===== src/rtl/fetch_ctrl.sv =====
// fetch_ctrl
//   Fetch-stage sequencer for the P7 CPU. Each cycle it decides whether the
//   IFU PC register is written and with what value: PC+4 after a completed
//   fetch, a branch/jump target, the exception entry, or EPC on eret. It runs
//   the req/ack handshake with the multi-cycle instruction bus and holds the
//   fetched word in a one-entry buffer for the D stage.
//
// Ports
//   Clk, Rst_n            clock (rising edge), asynchronous active-low reset
//   PC                    current PC from IFU
//   PC_We, NPC            IFU write enable / next PC (combinational)
//   Ifetch_Req/Addr       bus request and address (registered)
//   Ifetch_Ack/Data       bus completion and fetched word (same cycle)
//   Instr_Valid/Instr/
//   Instr_PC/AdEL         output buffer towards the D stage
//   Instr_Ready           D stage consumes the buffer this cycle
//   Br_Redirect/Br_Target branch/jump taken pulse and target
//   Exc_Redirect          exception/interrupt pulse from CP0
//   Eret/EPC              eret pulse and return address
module fetch_ctrl #(
  parameter logic [31:0] RESET_PC  = 32'h0000_3000,
  parameter logic [31:0] EXC_ENTRY = 32'h0000_4180,
  parameter logic [31:0] IM_BASE   = 32'h0000_3000,
  parameter logic [31:0] IM_LIMIT  = 32'h0000_6FFC
) (
  input  logic        Clk,
  input  logic        Rst_n,
  input  logic [31:0] PC,
  output logic        PC_We,
  output logic [31:0] NPC,
  output logic        Ifetch_Req,
  output logic [31:0] Ifetch_Addr,
  input  logic        Ifetch_Ack,
  input  logic [31:0] Ifetch_Data,
  output logic        Instr_Valid,
  output logic [31:0] Instr,
  output logic [31:0] Instr_PC,
  output logic        AdEL,
  input  logic        Instr_Ready,
  input  logic        Br_Redirect,
  input  logic [31:0] Br_Target,
  input  logic        Exc_Redirect,
  input  logic        Eret,
  input  logic [31:0] EPC
);

  // The IFU owns the reset PC; it is only recorded here as a sanity flag that
  // the reset vector lies inside the fetchable window.
  localparam bit unused_reset_pc_ok = (RESET_PC[1:0] == 2'b00) &&
                                      (RESET_PC >= IM_BASE) && (RESET_PC <= IM_LIMIT);

  typedef enum logic [1:0] {S_IDLE, S_REQ, S_FAULT} state_t;

  state_t      r_state;
  logic        r_req;
  logic [31:0] r_addr;
  logic        r_pend;
  logic [31:0] r_pend_tgt;
  logic        r_valid;
  logic [31:0] r_instr;
  logic [31:0] r_instr_pc;
  logic        r_adel;

  logic        w_redir;
  logic [31:0] w_redir_tgt;
  logic [31:0] w_pc_inc;
  logic        w_pc_legal;
  logic        w_buf_free;
  logic        w_ack;
  logic        w_load_fetch;
  logic        w_load_fault;

  assign w_redir     = Exc_Redirect | Eret | Br_Redirect;
  assign w_redir_tgt = Exc_Redirect ? EXC_ENTRY : (Eret ? EPC : Br_Target);
  assign w_pc_inc    = PC + 32'd4;
  assign w_pc_legal  = (PC[1:0] == 2'b00) && (PC >= IM_BASE) && (PC <= IM_LIMIT);
  // Buffer is guaranteed empty on the next cycle
  assign w_buf_free  = !r_valid || Instr_Ready;
  assign w_ack       = (r_state == S_REQ) && Ifetch_Ack;
  // A redirect that is pending or arrives with the Ack kills the fetched word
  assign w_load_fetch = w_ack && !w_redir && !r_pend;
  assign w_load_fault = (r_state == S_IDLE) && !w_redir && w_buf_free && !w_pc_legal;

  // PC update: IDLE/FAULT honour a redirect at once; REQ only moves PC on Ack
  always_comb begin
    PC_We = 1'b0;
    NPC   = w_pc_inc;
    if (r_state == S_REQ) begin
      if (Ifetch_Ack) begin
        PC_We = 1'b1;
        if (w_redir)     NPC = w_redir_tgt;
        else if (r_pend) NPC = r_pend_tgt;
      end
    end else if (w_redir) begin
      PC_We = 1'b1;
      NPC   = w_redir_tgt;
    end
  end

  always_ff @(posedge Clk or negedge Rst_n) begin
    if (!Rst_n) begin
      r_state    <= S_IDLE;
      r_req      <= 1'b0;
      r_addr     <= 32'd0;
      r_pend     <= 1'b0;
      r_pend_tgt <= 32'd0;
      r_valid    <= 1'b0;
      r_instr    <= 32'd0;
      r_instr_pc <= 32'd0;
      r_adel     <= 1'b0;
    end else begin
      case (r_state)
        S_IDLE: begin
          if (!w_redir && w_buf_free) begin
            if (w_pc_legal) begin
              r_state <= S_REQ;
              r_req   <= 1'b1;
              r_addr  <= PC;
            end else begin
              r_state <= S_FAULT;
            end
          end
        end
        S_REQ: begin
          if (Ifetch_Ack) begin
            r_state <= S_IDLE;
            r_req   <= 1'b0;
            r_pend  <= 1'b0;
          end else if (w_redir) begin
            // Newest redirect wins over any earlier pending one
            r_pend     <= 1'b1;
            r_pend_tgt <= w_redir_tgt;
          end
        end
        S_FAULT: begin
          if (w_redir) r_state <= S_IDLE;
        end
        default: begin
          r_state <= S_IDLE;
          r_req   <= 1'b0;
        end
      endcase

      // Output buffer: flush beats load beats consume
      if (w_redir) begin
        r_valid <= 1'b0;
      end else if (w_load_fetch) begin
        r_valid    <= 1'b1;
        r_instr    <= Ifetch_Data;
        r_instr_pc <= r_addr;
        r_adel     <= 1'b0;
      end else if (w_load_fault) begin
        r_valid    <= 1'b1;
        r_instr    <= 32'd0;
        r_instr_pc <= PC;
        r_adel     <= 1'b1;
      end else if (r_valid && Instr_Ready) begin
        r_valid <= 1'b0;
      end
    end
  end

  assign Ifetch_Req  = r_req;
  assign Ifetch_Addr = r_addr;
  assign Instr_Valid = r_valid;
  assign Instr       = r_instr;
  assign Instr_PC    = r_instr_pc;
  assign AdEL        = r_adel;

endmodule


===== config.mk =====
export PLATFORM = ihp-sg13g2
export DESIGN_NAME = fetch_ctrl
export DESIGN_NICKNAME = d
export VERILOG_FILES = /design/src/rtl/fetch_ctrl.sv
export SDC_FILE = /design/constraint.sdc
export NUM_CORES = 1
export LEC_CHECK = 0
export CAP_MARGIN = 20
export CORE_MARGIN = 20
export CORE_UTILIZATION = 45
export DETAILED_ROUTE_END_ITERATION = 8
export DONT_BUFFER_PORTS = 1
export PLACE_DENSITY = 0.59
export RECOVER_POWER = 25
export SLEW_MARGIN = 20
export SYNTH_ARGS = -nofsm -noshare
export SYNTH_HDL_FRONTEND = slang
export SYNTH_SLANG_ARGS = --single-unit

===== constraint.sdc =====
create_clock -name Clk -period 3.1 [get_ports Clk]
set_clock_uncertainty 0.05 [all_clocks]
set_input_delay 0.155 -clock Clk [delete_from_list [all_inputs] [get_ports Clk]]
set_output_delay 0.155 -clock Clk [all_outputs]
set_load 0.02 [all_outputs]

==> impl_metrics.ini, run 1 <==
[finish]
layout.nets = 1165
diodes = 0
area.growth.synth_to_final_pct = 20.37
drive_gt1_share_pct = 6.286
final_util_pct = 55.95

[timing]
drv_fanout = 1
finalCritPeriodShare_pct = 73.42
max_slew_margin_pct = 80.43
fmax_mhz = 439.4
slew_violations = 0
finalSetupViolations = 0
hold_viol = 0
tns_ns = 0
rsz0062_at_grt = no
hold_slack_ns = 0.006308
tightest_slew_ns = 0.4907
period_needed_ns = 2.276

[synth]
synth_seq_cells = 134
synth_top_area_share_pct = 47.53
ys_warn_count = 1
synth_cell_type_count = 34
synth_cells = 871
ys_top_cells_by_area = dfrbpq_1 (48%), o21ai_1 (8.7%), nand2_1 (5.9%)
synth-seq-area-share_pct = 47.53
synth_area_per_cell_um2 = 15.86
mappedNetlistNets = 1006
yosys.area.top_type = dfrbpq_1
synth_area_mm2 = 0.01381
ys.flop_type = dfrbpq_1

[place]
place.port_buffers = 0
gp_congestion = 0.5915
hpwlAfterDp_mm = 28.23

[clock_tree]
cts_root_buffer = buf_8
cts.path.max_buffers = 3
clk-insertion-delay-late_ns = 0.37
cts_setup_buffers = 0
h-tree-depth = 5
clkTransAtPathRegs_ns = 0.03
clock-sinks = 134
tritoncts = done
cts_buffers = 49

[detailed_routing]
wl_per_cell_um = 38.84
ant_nets = 0
firstDrtPassIters = 4
wirelength_mm = 40.16
drc = 0
vias_per_cell = 6.959
num_vias = 7196
drtIter0Drc = 434

[power_and_ir_drop]
power_frac_comb_pct = 6.4
power.switching_uw = 933.9
p_leak_uw = 0.9472
internal_power_uw = 4084
sequentialPowerShare_pct = 49.9
clockPowerShare_pct = 43.7
p_per_area_mw_per_mm2 = 301.8
netSwitchingFraction_pct = 18.61
ir_worst_vdd_mv = 5.470

[setup_path]
startpoint = r_state[0]$_DFFE_PN0P_
r2r-start = r_state[0]$_DFFE_PN0P_
start_kind = flop
cp.required_ns = 2.89
worstPathMaxFanout = 8
criticalPathCategory = reg2out
end_kind = primary output
cp.arrival_ns = 2.07

[worst_hold_path]
hold_start = Eret
hp-class = in2reg

[floorplanning]
core_area_mm2 = 0.02972
taps = 0
die_w_um = 215.2
rows = 45
io_pins = 267
die_h_um = 215.2
initial_core_util_pct = 46.48
die_area_mm2 = 0.04632

[run]
cap_viol_max_count = 0

[global_routing]
gr-total-overflow = 0
grt_use_total_pct = 11.13
grt_pass1_wl_mm = 56.66
first_global_vias = 6995
antenna_found_initial = 0
grt_max_degree = 61

[run_status]
outcome = finished with violations
violations = fanout limit
-- synth_stat cells, types with 2 or more instances --
master	count
dfrbpq_1	134
o21ai_1	133
nand2_1	112
a22oi_1	67
a21oi_1	63
inv_1	46
nor2_1	37
mux2_1	32
nand2b_1	30
buf_1	29
buf_2	24
nor2b_1	19
xnor2_1	18
buf_4	17
and2_1	15
buf_8	14
nor3_1	13
xor2_1	10
nand2_2	9
nor4_1	8
nand3_1	7
nand4_1	7
or2_1	5
and4_1	4
or3_1	4
nor4_2	3
a21o_1	2
and3_1	2
nor2_2	2
-- layer usage --
layer   GRT usage [%]  wire length (µm)  up-vias
Metal1              -                 -     3414
Metal2          27.19             20120     3486
Metal3          17.83             18140      296
Metal4         0.5581              1899        0
Metal5              0                 0        -
-- through the flow --
| stage | worst slack [ns] | power [µW] | std cells | area, µm² |
|---|---|---|---|---|
| after floorplan | 1.726 | 2664 | 871 | 13810 |
| after global placement | 1.214 | 2710 | 853 | 13250 |
| after global routing | 0.6436 | 5153 | 1034 | 16630 |
| final | 0.8240 | 5019 | 1034 | 16630 |
| after detailed placement | 1.153 | 2717 | 853 | 13250 |
| after CTS | 0.8222 | 5013 | 1010 | 16450 |
-- sequential cells by signal, summed over array words and instances (netlist names) --
signal and count:
Ifetch_Addr 32, Instr 32, Instr_PC 32, r_pend_tgt 32, r_state 2, AdEL 1
Ifetch_Req 1, Instr_Valid 1, r_pend 1
-- power by group through the flow --
stage / sequential, µW / combinational (µW) / clock (µW)
floorplan: 2490 / 177 / 0
global placement: 2520 / 189 / 0
detailed placement: 2520 / 195 / 0
CTS: 2510 / 313 / 2190
global route: 2510 / 351 / 2290
finish: 2500 / 322 / 2190
-- critical path, cell delays in order (launching register included) --
cell and delay, ns:
dfrbpq_1 0.24, nor2b_1 0.26, nand2b_1 0.20, o21ai_1 0.23, buf_1 0.25, buf_1 0.19, nor2b_1 0.06, o21ai_1 0.28
-- final timing paths --
kind	to	slack (ns)	cells past startpoint
setup / recovery	NPC[8]	0.82	7
hold / removal	r_pend_tgt[20]$_DFFE_PN0P_	0.006	3
setup reg to reg	Instr[5]$_DFFE_PN0P_	1.18	8
hold reg to reg	r_pend_tgt[13]$_DFFE_PN0P_	0.24	2
max in group asynchronous	Instr[18]$_DFFE_PN0P_	1.82	5
min in group asynchronous	Ifetch_Req$_DFFE_PN0P_	0.31	1
-- final cells by class --
type                       instances  area (µm²)
sequential                       134        6565
clock buffer                      49        1504
fill                            1585       13090
timing repair buffer             193        2328
multi-input combinational        606        5949
inverter                          46       250.4
clock inverter                     6       32.66
-- layout by cell type (no fill, tap or decap), types with 4 or more instances in the layout --
cell type and count:
nand2_1 112, nand2b_1 30, a21oi_1 63, nor2b_1 19, xnor2_1 18, buf_1 90, xor2_1 10, buf_16 16
dlygate4sd3_1 102, nand4_1 7, mux2_1 32, and4_1 4, a22oi_1 67, nand3_1 7, nor3_1 13, or2_1 5
or3_1 4, buf_8 33, o21ai_1 133, and2_1 15, nand2_2 9, dfrbpq_1 134, inv_1 52, nor2_1 37
nor4_1 8
-- logic make-up (layout without fill, tap and decap cells) --
family / after synthesis / count (layout) / synth area share [%]
mux: 32 / 32 / 4.204
xor+xnor: 28 / 28 / 2.942
buf+inv: 131 / 294 / 9.419
compound gates: 266 / 266 / 18.42
simple gates: 280 / 280 / 17.48
flops: 134 / 134 / 47.53
-- what timing repair did --
item,4_1_cts,5_1_grt
resized for setup,0,0
hold buffers,102,0
endpoints found under the hold margin,171,0
No activity file was read; power rests on OpenSTA's default activity.
==> run 2: changes to the inputs <==
==> constraint.sdc (replaced) <==
create_clock -name Clk -period 2.3 [get_ports Clk]
set_clock_uncertainty 0.05 [all_clocks]
set_input_delay 0.115 -clock Clk [delete_from_list [all_inputs] [get_ports Clk]]
set_output_delay 0.115 -clock Clk [all_outputs]
set_load 0.02 [all_outputs]
==> run 2 against run 1 <==
Against the previous run: the run ends with capacitance limit, fanout limit unresolved; final cell count is 5.3% higher; via count is 3.1% higher; clock power is 34% higher; routed wire length is 0.82% lower; sequential share of layout area is 2.1 points lower; count of clock-buffer cells in the layout stayed put; register-to-register slack worse by 0.81 ns; global-route usage hardly changed; core utilization is 3.1 points higher; first-iteration DRC count is 29% higher; non-clock buffer count is 55 higher; largest power group unchanged.
==> impl_metrics.ini, run 2 (synthesis gave the netlist of run 1 again) <==
[power_and_ir_drop]
ir_worst_vdd_mv = 8.457
p_per_area_mw_per_mm2 = 387.3
clockPowerShare_pct = 43.1
sequentialPowerShare_pct = 49.6
power_frac_comb_pct = 7.3
netSwitchingFraction_pct = 18.10
internal_power_uw = 5566
power.switching_uw = 1230
p_leak_uw = 0.9108

[global_routing]
use_metal4_pct = 0.6351
grt_pass1_wl_mm = 57.24
first_global_vias = 7204
grt_util_metal3_pct = 17.04
antenna_found_initial = 1
grt-busiest-layer = Metal2
use_metal2_pct = 28.18
grt_max_degree = 135
grt_use_total_pct = 11.14
gr-total-overflow = 0

[timing]
finalSetupViolations = 0
max_slew_margin_pct = 38.58
period_needed_ns = 2.062
hold_viol = 0
rsz0062_at_grt = no
fmax_mhz = 484.9
tns_ns = 0
setup_ws_ns = 0.2377
tightest_slew_ns = 1.540
slew_violations = 0
drv_fanout = 4
finalCritPeriodShare_pct = 89.66

[finish]
drive_gt1_share_pct = 6.979
final_common_cell = dlygate4sd3_1
layout.nets = 1220
diodes = 0
mostFrequentLayoutCells = dlygate4sd3_1 (154), dfrbpq_1 (134), o21ai_1 (133)
area.growth.synth_to_final_pct = 27.06
seqCellArea_mm2 = 0.006565
num-fill-cells = 1513
multi_input_area_mm2 = 0.005949

[detailed_routing]
drtIter0Drc = 559
firstDrtPassIters = 5
ant_nets = 0
vias_per_cell = 6.810
wl_per_cell_um = 36.58
drc = 0
wirelength_mm = 39.83
num_vias = 7416

[place]
hpwlAfterDp_mm = 28.18
place.port_buffers = 0
pre_cts_ws_ns = 0.3989
gp_congestion = 0.5921

[setup_path]
criticalPathCategory = reg2out
start_kind = flop
cp.arrival_ns = 1.90
cp.required_ns = 2.13
worstPathMaxFanout = 8
end_kind = primary output

[floorplanning]
die_h_um = 215.2
die_w_um = 215.2
core_area_mm2 = 0.02972
die_area_mm2 = 0.04632
rows = 45
taps = 0
io_pins = 267
initial_core_util_pct = 46.48

[clock_tree]
cts_buffers = 49
clk-insertion-delay-late_ns = 0.37
clock-sinks = 134
cts-resized-gates = 0
cts_root_buffer = buf_8
h-tree-depth = 5
cts.path.max_buffers = 3
clkTransAtPathRegs_ns = 0.03
tritoncts = done

[run]
cap_viol_max_count = 1

[run_status]
violations = capacitance limit, fanout limit
outcome = finished with violations

[worst_hold_path]
hp-class = in2reg
run 2: cell count changes in the layout (fill, tap and decap cells not counted):
cell | previous run | this run
buf_1 | 90 | 82
buf_2 | 1 | 6
buf_4 | 0 | 6
dlygate4sd3_1 | 102 | 154
run 2: cell type report:
cell class	instances	share of cell area, %
Inverter	46	1.427
Timing Repair Buffer	248	18.52
Multi-Input combinational cell	606	33.90
Clock inverter	6	0.1861
Clock buffer	49	8.569
Sequential cell	134	37.40
run 2: worst paths after layout:
path / startpoint / to / slack (ns) / cells past startpoint
min reg2reg: r_pend_tgt[13]$_DFFE_PN0P_ / r_pend_tgt[13]$_DFFE_PN0P_ / 0.24 / 2
min in group asynchronous: Rst_n / Ifetch_Addr[29]$_DFFE_PN0P_ / 0.38 / 1
max in group asynchronous: Rst_n / Ifetch_Addr[4]$_DFFE_PN0P_ / 0.56 / 2
min: Eret / r_pend_tgt[28]$_DFFE_PN0P_ / 0.02 / 4
max: r_state[0]$_DFFE_PN0P_ / NPC[0] / 0.24 / 6
max reg2reg: r_state[0]$_DFFE_PN0P_ / Instr[9]$_DFFE_PN0P_ / 0.37 / 8
run 2: power groups by stage:
stage | sequential (µW) | combinational [µW] | clock, µW
4_1_cts | 3380 | 445 | 2940
3_5_place_dp | 3400 | 272 | 0
6_report | 3380 | 494 | 2930
2_1_floorplan | 3350 | 238 | 0
3_3_place_gp | 3400 | 263 | 0
5_1_grt | 3390 | 535 | 3070
run 2: critical path, stage by stage (launching register included):
cell and delay [ns]:
dfrbpq_1 0.24, nor2b_1 0.26, and4_1 0.34, a21o_1 0.28, buf_1 0.21, o21ai_1 0.10
buf_4 0.10
run 2: repair_timing:
action                                  4_1_cts  5_1_grt
setup buffers                                 0        6
endpoints found under the setup margin        0        2
hold buffers                                148        8
endpoints found under the hold margin       238       11
run 2: layer usage:
metal | part of all wire [%] | routed length (µm)
Metal5 | 0.0075 | 3
Metal2 | 50 | 20020
Metal3 | 44 | 17480
Metal4 | 5.8 | 2327
run 2: metrics by stage:
| step | hold slack, ns | total power (µW) | area, µm² | util, % | cells |
|---|---|---|---|---|---|
| 2_1_floorplan | 0.1537 | 3591 | 13810 | - | 871 |
| 3_3_place_gp | 0.1527 | 3660 | 13400 | 45.09 | 867 |
| 3_5_place_dp | 0.1524 | 3670 | 13400 | 45.09 | 867 |
| 4_1_cts | -0.1358 | 6766 | 17350 | 58.39 | 1070 |
| 5_1_grt | 0.02358 | 6996 | 17550 | 59.06 | 1089 |
| 6_report | 0.01973 | 6798 | 17550 | 59.06 | 1089 |
